<file path="src/rtl/dmem_lsu_ctrl.sv">
`default_nettype none
// ============================================================================
// Module   : dmem_lsu_ctrl
// Purpose  : Load/store front-end for a word-addressed, byte-column data
//            memory with 1-cycle read latency and per-byte write enables.
//            Converts byte-addressed CPU requests into memory strobes and
//            returns aligned, sign/zero-extended load data.
// Ports    : clk_i/reset_i        clock, synchronous active-high reset
//            req_*_i / req_ready_o CPU request (valid/ready handshake)
//            mem_*_o / mem_dout_i  memory controls and registered read data
//            rsp_*_o               load / error response (no backpressure)
// Config   : DMEM_LSU_MISALIGN_EN - when defined, word-crossing half/word
//            requests are split into two accesses; otherwise they error.
// Revision : 1.0 - initial release
// ============================================================================
module dmem_lsu_ctrl #(
   parameter int ADDR_WIDTH = 10,
   parameter int TAG_WIDTH  = 5
) (
   input  logic                  clk_i,
   input  logic                  reset_i,
   input  logic                  req_valid_i,
   output logic                  req_ready_o,
   input  logic                  req_st_i,
   input  logic [1:0]            req_size_i,
   input  logic                  req_signed_i,
   input  logic [ADDR_WIDTH+1:0] req_addr_i,
   input  logic [31:0]           req_wdata_i,
   input  logic [TAG_WIDTH-1:0]  req_tag_i,
   output logic [ADDR_WIDTH-1:0] mem_addr_o,
   output logic [3:0]            mem_we_o,
   output logic [31:0]           mem_din_o,
   output logic                  mem_valid_st_o,
   output logic                  mem_spec_ld_o,
   input  logic [31:0]           mem_dout_i,
   output logic                  rsp_valid_o,
   output logic [31:0]           rsp_data_o,
   output logic [TAG_WIDTH-1:0]  rsp_tag_o,
   output logic                  rsp_err_o
);

   // Byte rotations: left places datum byte 0 on lane 'n'; right brings lane 'n' to byte 0.
   function automatic logic [31:0] rol_bytes(input logic [31:0] d, input logic [1:0] n);
      case (n)
         2'd0:    rol_bytes = d;
         2'd1:    rol_bytes = {d[23:0], d[31:24]};
         2'd2:    rol_bytes = {d[15:0], d[31:16]};
         default: rol_bytes = {d[7:0],  d[31:8]};
      endcase
   endfunction

   function automatic logic [31:0] ror_bytes(input logic [31:0] d, input logic [1:0] n);
      case (n)
         2'd0:    ror_bytes = d;
         2'd1:    ror_bytes = {d[7:0],  d[31:8]};
         2'd2:    ror_bytes = {d[15:0], d[31:16]};
         default: ror_bytes = {d[23:0], d[31:24]};
      endcase
   endfunction

   logic [1:0]            off;
   logic [ADDR_WIDTH-1:0] waddr;
   logic                  accept;
   logic                  err;
   logic [3:0]            mask;
   logic [3:0]            we_lo;
   logic [31:0]           repl;
   logic [31:0]           din_rot;

   assign off     = req_addr_i[1:0];
   assign waddr   = req_addr_i[ADDR_WIDTH+1:2];
   assign accept  = req_valid_i && req_ready_o;

   always_comb begin
      mask = 4'b1111;
      repl = req_wdata_i;
      case (req_size_i)
         2'd0: begin
            mask = 4'b0001;
            repl = {4{req_wdata_i[7:0]}};
         end
         2'd1: begin
            mask = 4'b0011;
            repl = {2{req_wdata_i[15:0]}};
         end
         default: ;
      endcase
   end

   // Rotating the datum by the offset puts the low bytes on lanes o..3 and the
   // remaining bytes on lanes 0.., so both halves of a split share one din.
   assign din_rot = rol_bytes(repl, off);

   logic                  pend_q;
   logic                  err_q;
   logic [TAG_WIDTH-1:0]  tag_q;
   logic [1:0]            size_q;
   logic                  sgn_q;
   logic [1:0]            off_q;
   logic [31:0]           rot;
   logic [31:0]           merged;
   logic [31:0]           ext;

   assign rot = ror_bytes(mem_dout_i, off_q);

`ifdef DMEM_LSU_MISALIGN_EN
   localparam logic [0:0] S_IDLE  = 1'b0;
   localparam logic [0:0] S_SPLIT = 1'b1;

   logic [0:0]            state_q, state_d;
   logic [7:0]            we_wide;
   logic                  split;
   logic                  merge_q;
   logic                  st2_q;
   logic [31:0]           part1_q;
   logic [31:0]           din2_q;
   logic [3:0]            we2_q;
   logic [ADDR_WIDTH-1:0] addr2_q;

   assign we_wide     = {4'b0000, mask} << off;
   assign we_lo       = we_wide[3:0];
   assign err         = (req_size_i == 2'd3);
   assign split       = !err && (we_wide[7:4] != 4'b0000);
   assign req_ready_o = !reset_i && (state_q == S_IDLE);

   always_comb begin
      state_d = state_q;
      if (state_q == S_SPLIT)
         state_d = S_IDLE;
      else if (accept && split)
         state_d = S_SPLIT;
   end

   // Part-1 bytes occupy the low (4-o) bytes of the datum; the rest come from word A+1.
   always_comb begin
      merged = rot;
      if (merge_q) begin
         for (int k = 0; k < 4; k++) begin
            if (k + int'(off_q) < 4)
               merged[8*k +: 8] = part1_q[8*k +: 8];
         end
      end
   end
`else
   assign we_lo       = mask << off;
   assign err         = (req_size_i == 2'd3) ||
                        ((req_size_i == 2'd1) && off[0]) ||
                        ((req_size_i == 2'd2) && (off != 2'd0));
   assign req_ready_o = !reset_i;
   assign merged      = rot;
`endif

   always_comb begin
      mem_addr_o     = waddr;
      mem_din_o      = din_rot;
      mem_we_o       = 4'b0000;
      mem_valid_st_o = 1'b0;
      mem_spec_ld_o  = 1'b0;
`ifdef DMEM_LSU_MISALIGN_EN
      if (state_q == S_SPLIT) begin
         mem_addr_o = addr2_q;
         mem_din_o  = din2_q;
         if (st2_q) begin
            mem_we_o       = we2_q;
            mem_valid_st_o = 1'b1;
         end else begin
            mem_spec_ld_o  = 1'b1;
         end
      end else
`endif
      if (accept && !err) begin
         if (req_st_i) begin
            mem_we_o       = we_lo;
            mem_valid_st_o = 1'b1;
         end else begin
            mem_spec_ld_o  = 1'b1;
         end
      end
      // Strobes must never reach memory while reset is high (covers the split cycle).
      if (reset_i) begin
         mem_we_o       = 4'b0000;
         mem_valid_st_o = 1'b0;
         mem_spec_ld_o  = 1'b0;
      end
   end

   always_ff @(posedge clk_i) begin
      if (reset_i) begin
         pend_q  <= 1'b0;
         err_q   <= 1'b0;
         tag_q   <= '0;
         size_q  <= 2'd0;
         sgn_q   <= 1'b0;
         off_q   <= 2'd0;
`ifdef DMEM_LSU_MISALIGN_EN
         state_q <= S_IDLE;
         merge_q <= 1'b0;
         st2_q   <= 1'b0;
         part1_q <= 32'd0;
         din2_q  <= 32'd0;
         we2_q   <= 4'b0000;
         addr2_q <= '0;
`endif
      end else begin
         pend_q <= 1'b0;
         err_q  <= 1'b0;
         if (accept) begin
            tag_q  <= req_tag_i;
            size_q <= req_size_i;
            sgn_q  <= req_signed_i;
            off_q  <= off;
            if (err) begin
               pend_q <= 1'b1;
               err_q  <= 1'b1;
            end else if (!req_st_i) begin
               pend_q <= 1'b1;
            end
         end
`ifdef DMEM_LSU_MISALIGN_EN
         state_q <= state_d;
         merge_q <= 1'b0;
         if (accept && split) begin
            // A split load responds only after its second access.
            pend_q  <= 1'b0;
            st2_q   <= req_st_i;
            din2_q  <= din_rot;
            we2_q   <= we_wide[7:4];
            addr2_q <= waddr + ADDR_WIDTH'(1);
         end
         if (state_q == S_SPLIT && !st2_q) begin
            pend_q  <= 1'b1;
            merge_q <= 1'b1;
            part1_q <= rot;
         end
`endif
      end
   end

   always_comb begin
      case (size_q)
         2'd0:    ext = {{24{sgn_q & merged[7]}},  merged[7:0]};
         2'd1:    ext = {{16{sgn_q & merged[15]}}, merged[15:0]};
         default: ext = merged;
      endcase
   end

   assign rsp_valid_o = pend_q && !reset_i;
   assign rsp_err_o   = err_q && rsp_valid_o;
   assign rsp_data_o  = (rsp_valid_o && !err_q) ? ext : 32'd0;
   assign rsp_tag_o   = rsp_valid_o ? tag_q : '0;

endmodule
`default_nettype wire

</file>
<file path="config.mk">
export PLATFORM = asap7
export DESIGN_NAME = dmem_lsu_ctrl
export DESIGN_NICKNAME = d
export VERILOG_FILES = /design/src/rtl/dmem_lsu_ctrl.sv
export SDC_FILE = /design/constraint.sdc
export NUM_CORES = 1
export LEC_CHECK = 0
export CAP_MARGIN = 10
export CORE_MARGIN = 1
export CORE_UTILIZATION = 45
export CORNER = BC
export CTS_CLUSTER_SIZE = 12
export DETAILED_ROUTE_END_ITERATION = 6
export DONT_BUFFER_PORTS = 1
export PLACE_DENSITY = 0.73
export SLEW_MARGIN = 20
export SYNTH_ARGS = -nofsm -noshare
export SYNTH_HDL_FRONTEND = slang
export SYNTH_SLANG_ARGS = --single-unit
</file>
<file path="constraint.sdc">
# times in ps, capacitances in fF
create_clock -name clk_i -period 170 [get_ports clk_i]
set_input_delay 8.5 -clock clk_i [delete_from_list [all_inputs] [get_ports clk_i]]
set_output_delay 8.5 -clock clk_i [all_outputs]
set_load 1 [all_outputs]
</file>
Yosys cells after proc, flatten, opt, wreduce, memory -nomap -nowiden --
Index checks and enable logic that the tools add are counted.
Operators by class: mux-type cells 18, equal/unequal tests 8, bitwise logic cells 3, reductions and logical operators 18, shift operators 1
Operators by type and width (count):
- $pmux W32 S3 | 2
- $pmux W32 S2 | 2
- $mux W32 | 1
- $mux W4 | 3
- $eq A2 B1 Y1 const B | 4
- $eq A2 B2 Y1 const B | 4
- $logic_not A2 Y1 | 4
- $mux W1 | 8
- $pmux W4 S2 | 1
- $logic_and A1 B1 Y1 | 7
- $mux W5 | 1
- $shl A4 B2 Y4 | 1
- $logic_not A1 Y1 | 3
- $and A1 B1 Y1 | 2
- $logic_or A1 B1 Y1 | 2
- $reduce_bool A2 Y1 | 1
- $reduce_or A2 Y1 | 1
- $not A1 Y1 | 1
Storage, ports and cells: bits in registers 12, logic and storage cells 54, input port bits 88

Logic depth before layout (Yosys ltp) --
Gate-level depths: netlist (run 1).
depth after elaboration 8, depth in mapped cells 7

Worst setup path before layout (run 1) --
No wires, ideal clock.
path type register to output, start register off_q[0], end output rsp_data_o[23], arrival time 165.0 ps, buffers on the path 2, required time 161.5 ps, slack -3.5 ps, stages on the path, launching flop included 7, cell sequence DFFHQNx1 -> BUFx3 -> AND2x2 -> AOI21x1 -> AOI22x1 -> BUFx2 -> AO22x2
On the way: cells in the longest elaborated chain, start to end 5, elaborated cells between the ends (all ways) 8, classes of those cells eq/ne (2); mux (3); bitwise (2); reduce/logical (1)
Ends and longest elaborated chain:
- from (decl) | RTL line 99 | logic [1:0] off_q;
- from (signal assigned) | RTL line 194 | off_q <= 2'd0;
- from (signal assigned) | RTL line 211 | off_q <= off;
- $eq A2 B2 Y1, or another cell as far along | RTL line 53 | case (n)
- $pmux W32 S3 (*) | RTL line 53
- $and A1 B1 Y1 (on tied branches) | RTL line 242, 241
- $pmux W32 S2 (*) | RTL line 240 | case (size_q)
- $mux W32 (*) | RTL line 249 | assign rsp_data_o = (rsp_valid_o && !err_q) ? ext : 32'd0;
- to (decl) | RTL line 37 | output logic [31:0] rsp_data_o,
Every way passes the cells marked *; elsewhere a longest branch is shown, timed or not.

Worst setup path after layout (run 1) --
start register off_q[0], end output rsp_data_o[19]
The elaborated chain is that of the path after synthesis.

==> results of run 1 <==
==> routing by layer <==
layer | global-route usage (%) | part of all wire (%) | vias up | wire length, microns
M5 | 2.93 | 5.2 | 8 | 72
M3 | 20.3 | 48 | 431 | 663
M4 | 5.99 | 17 | 99 | 237
M2 | 18.0 | 29 | 2402 | 397
M1 | - | - | 1746 | -
M7 | 0 | 0 | - | 0
M6 | 0.156 | 0.073 | 0 | 1
==> power groups by stage <==
stage	Combinational, uW	Sequential (uW)	Clock (uW)
after floorplan	366	123	0
after global placement	358	124	0
after detailed placement	365	124	0
after CTS	384	121	75.4
after global routing	417	121	79.2
final	401	121	75.4
==> final cells by class <==
class,instances,area (sq um)
fillers,558,57.0
clock buffers,4,0.335
flip-flops and latches,12,3.51
multi-input cells,364,40.4
repair buffers,54,5.47
well taps,78,2.27
inverters,54,2.45
==> layout by cell type, fill, tap and decap left out, drive strengths merged <==
cell and n:
OA21 15, NOR2 26, AO21 24, AO22 28, OR4 2, AO221 7
BUF 58, OAI22 10, NOR3 1, DFFHQN 12, OA211 62, OA22 9
OAI21 24, AOI211 15, NAND2 57, AOI22 1, INV 54, AOI221 1
OR3 17, AND2 24, AOI21 32, OR2 5, AND3 4
==> critical path, cell delays in order (launching register included) <==
cell	delay [ps]
DFFHQNx2	45
BUFx3	17
AND2x4	14
AOI211x1	16
AOI221x1	19
BUFx6f	22
AO22x1	22
==> cells by family (layout without fill, tap and decap cells) <==
| logic type | Yosys count | after routing | synth area share, % |
|---|---|---|---|
| simple gates | 136 | 136 | 23.8 |
| flops | 12 | 12 | 6.89 |
| compound gates | 228 | 228 | 55.1 |
| buf+inv | 112 | 112 | 14.2 |
==> repair_timing <==
item                                    in CTS  in global routing
endpoints found under the hold margin       12                  1
hold buffers                                19                  1
setup buffers                                4                  8
gates cloned                                 1                  1
pin swaps                                    1                  3
endpoints found under the setup margin      31                 32
resized for setup                            3                 10
==> final timing paths <==
path	startpoint	end	slack, ps	depth (start not counted)
hold / removal	req_valid_i	off_q[1]	4	2
setup reg to reg	off_q[0]	off_q[0]	44	4
hold reg to reg	size_q[1]	size_q[1]	58	2
setup / recovery	off_q[0]	rsp_data_o[19]	-29	6
==> through the flow <==
stage / setup TNS (ps) / util [%]
after global placement: 0 / 45.4
after detailed placement: -1.75 / 45.4
after CTS: -689 / 47.5
after floorplan: -3.27 / -
final: -703 / 48.8
after global routing: -886 / 48.8
==> flip-flops by register name, indices dropped and copies added (netlist names) <==
signal,flops
sgn_q,1
tag_q,5
err_q,1
pend_q,1
off_q,2
size_q,2
==> impl_metrics.tcl, run 1 <==
set metrics [dict create \
    clock-root-buffer "BUFx2" \
    finalCritPeriodShare_pct 117 \
    synth_top_area_cell "OA211x2" \
    drive_above_1_share_pct 39.3 \
    cp-start-kind "flip-flop" \
    worstPathArrival_ps 191 \
    hold_path_class "primary input to flip-flop" \
    fin_hold_ws_ps 4.25 \
    ios 176 \
    die_w_microns 12.6 \
    ys_seq_elements 12 \
    hpwlAfterDp_microns 1050 \
    syn_avg_cell_area_sq_um 0.104 \
    async_reset_ff_share_pct 0 \
    p_total_uw 596 \
    viasPerCell 8.28 \
    synthFlopType "DFFHQNx1" \
    internal_power_uw 349 \
    vias 4686 \
    htreeDepth 1 \
    fmax_ghz 5.03 \
    fin_ws_ps -29.0 \
    yosysMostFrequentCell "OA211x2" \
    fin_crit_ps 199 \
    gp_congestion 0.577 \
    ys_seq_area_share_pct 6.89 \
    p_sw_share_pct 41.5 \
    drcViolationCount 0 \
    synth_area_leaders "OA211x2, NAND2x1, AOI21x1" \
    p_leak_uw 0.0323 \
    p_per_area_mw_per_mm2 11000 \
    initial_utilization_pct 45.6 \
    fp.coreArea_sq_um 111 \
    fin_nets 577 \
    slew-limit-headroom_pct 73.2 \
    die_area_sq_um 159 \
    cap_violations 0 \
    hold_violations 0 \
    syn_nets 576 \
    routed_wl_microns 1370 \
    antenna_cells 0 \
    violations "setup timing" \
    clock_latency_ps 30 \
    wire_per_inst_microns 2.43 \
    vdd_drop_max_mv 4.04 \
    area_delta_synth_final_pct 7.15 \
    crit_path_max_fanout 16 \
    clock_path_buffers 2 \
    place_inst 528 \
    die_h_microns 12.6 \
    tightestPinTransition_ps 85.7 \
    sequentialPowerShare_pct 20.2 \
    pwr-share-comb_pct 67.1 \
    status "finished, violations left" \
    drt_first_iter_violations 119 \
    core.rowCount 39 \
    synth_top_area_share_pct 14.2 \
    grt_pass1_vias 4260 \
    fin_skew_ps 0 \
    numCtsBuffers 3 \
    ys_types 32 \
    grt_use_total_pct 9.71 \
    instances_no_fill 566 \
    grt_max_degree 46 \
    port_buffers 0 \
    gr-total-overflow 0 \
    clock-sinks 12 \
    synth_commonest_cells "OA211x2, NAND2x1, INVx1, BUFx2, AOI21x1" \
    setup_viol 32 \
    postRouteAntennaNets 0 \
    syn_inst 488 \
    grt_setup_unrepaired "yes" \
    syn_area_sq_um 50.8 \
    dr.pass1.iters 4 \
    ys_warn_count 1 \
    timing.final.max_slew_violations 0 \
    cp.required_ps 162 \
    power_frac_clock_pct 12.6 \
    grt_pass1_wl_microns 2080 \
    place_area_sq_um 50.7 \
    dp_slack_ps -0.664 \
    cts_tree "done" \
    end_kind "output pin" \
    final_area_sq_um 54.4 \
    path_class "flip-flop to output pin" \
    clkSlewWorstSetupHoldPaths_ps 17 \
    p_switching_uw 248 \
]
Note: power is estimated with default switching activity, not from simulation.
==> run 2, diff against run 1 <==
==> constraint.sdc (replaced) <==
# times in ps, capacitances in fF
create_clock -name clk_i -period 165 [get_ports clk_i]
set_input_delay 8.25 -clock clk_i [delete_from_list [all_inputs] [get_ports clk_i]]
set_output_delay 8.25 -clock clk_i [all_outputs]
set_load 1 [all_outputs]
==> impl_metrics.tcl, run 2 (same netlist as run 1, synthesis figures left out) <==
set metrics [dict create \
    routed_wl_microns 1400 \
    grt_use_total_pct 10.0 \
    gp_congestion 0.575 \
    final_cell_mix "OA211x2, NAND2x1, INVx1" \
    r2r-end "off_q[0]" \
    violations "setup timing" \
    internal_power_uw 358 \
    setup_viol 32 \
    p_leak_uw 0.0329 \
    p_switching_uw 258 \
    mostFrequentLayoutCell "OA211x2" \
    vias 4725 \
    holdPathEnd "err_q" \
    antenna_cells 0 \
    tightestPinTransition_ps 82.1 \
    cp.required_ps 157 \
    drt_first_iter_violations 107 \
    layout.core_utilization_pct 49.5 \
    worstPathArrival_ps 195 \
    numCtsBuffers 3 \
    cts_tree "done" \
    timing.final.max_slew_violations 0 \
    slew-limit-headroom_pct 74.3 \
    power_frac_clock_pct 11.3 \
    gr-total-overflow 0 \
    crit_path_max_fanout 25 \
    clock_latency_ps 30 \
    path_class "flip-flop to output pin" \
    vdd_drop_max_mv 3.96 \
    drcViolationCount 0 \
    r2r_start "off_q[0]" \
    cp-start-kind "flip-flop" \
    ios 176 \
    wire_per_inst_microns 2.44 \
    sequentialPowerShare_pct 20.2 \
    grt_pass1_vias 4381 \
    fin_hold_ws_ps 1.19 \
    worstHoldPathCells 3 \
    end_kind "output pin" \
    grt_pass1_wl_microns 2160 \
    clkSlewWorstSetupHoldPaths_ps 17 \
    cap_violations 0 \
    die_area_sq_um 159 \
    grt_max_degree 46 \
    die_h_microns 12.6 \
    die_w_microns 12.6 \
    hpwlAfterDp_microns 1060 \
    area_delta_synth_final_pct 8.52 \
    clock_path_buffers 2 \
    r2r_slack_ps 36 \
    status "finished, violations left" \
    place_inst 536 \
    fin_crit_ps 203 \
    htreeDepth 1 \
    core.rowCount 39 \
    fin_skew_ps 0 \
    dr.pass1.iters 4 \
    reg2regPathDepth 5 \
    initial_utilization_pct 45.6 \
    fin_nets 584 \
    p_sw_share_pct 41.9 \
    min_from "req_size_i[1]" \
    p_per_area_mw_per_mm2 11200 \
    pwr-share-comb_pct 68.4 \
    fmax_ghz 4.92 \
    fin_ws_ps -38.2 \
    finalCritPeriodShare_pct 123 \
    largest_register_ffs 5 \
    top_register "tag_q" \
    drive_above_1_share_pct 40.6 \
    viasPerCell 8.25 \
    postRouteAntennaNets 0 \
    hold_path_class "primary input to flip-flop" \
    clock-root-buffer "BUFx2" \
    grt_setup_unrepaired "yes" \
    hold_violations 0 \
    clock-sinks 12 \
    fp.coreArea_sq_um 111 \
    finalSetupTns_ps -950 \
    largestRegisters "tag_q x5, off_q x2, size_q x2" \
    port_buffers 0 \
    instances_no_fill 573 \
]
==> run 2: layout make-up <==
class | instances | area (sq um)
inverter | 54 | 2.48
tap | 78 | 2.27
multi-input combinational | 364 | 40.4
timing repair buffer | 61 | 6.14
clock buffer | 4 | 0.292
fill | 556 | 56.3
sequential | 12 | 3.51
==> run 2: timing repair <==
action	4_1_cts	5_1_grt
hold buffers	18	0
pin swaps	11	11
hold endpoints to repair	12	0
endpoints found under the setup margin	32	32
gates cloned	2	1
setup buffers	7	6
gates resized for setup	9	10
==> run 2: worst max-delay path, stage by stage (launching register included) <==
cell	delay, ps
DFFHQNx2	50
BUFx6f	20
BUFx6f	20
AND2x4	22
AOI211x1	12
AOI21x1	11
AO22x2	22
==> run 2: worst max path at each step <==
stage / slack, ps / startpoint / endpoint
finish: -38 / off_q[0] / rsp_data_o[29]
floorplan: -5 / off_q[0] / rsp_data_o[23]
detailed placement: -7 / off_q[0] / rsp_data_o[16]
CTS: -34 / off_q[0] / rsp_data_o[29]
global placement: -3 / off_q[0] / rsp_data_o[20]
global route: -43 / off_q[0] / rsp_data_o[29]
==> run 2: per-stage QoR <==
| step | total power [uW] | worst slack, ps | instance area, sq um |
|---|---|---|---|
| after floorplan | 504 | -5.16 | 50.9 |
| after global placement | 505 | -2.74 | 51.4 |
| after detailed placement | 512 | -6.55 | 51.4 |
| after CTS | 601 | -34.2 | 54.1 |
| after global routing | 635 | -43.0 | 55.1 |
| final | 616 | -38.2 | 55.1 |
==> run 2: power by group through the flow <==
stage                     Sequential (uW)  Clock (uW)  Combinational (uW)
after CTS                             125        68.2                 408
after detailed placement              128           0                 384
after global routing                  125        71.4                 439
final                                 125        69.8                 421
after global placement                128           0                 377
after floorplan                       127           0                 377
==> run 2: per-layer routing <==
metal | global-route usage [%] | wire length, microns | vias to the layer above
M2 | 20.1 | 428 | 2460
M3 | 20.7 | 680 | 404
M1 | - | - | 1759
M6 | 0.195 | 2 | 0
M4 | 5.30 | 219 | 90
M5 | 2.42 | 65 | 12
M7 | 0 | 0 | -
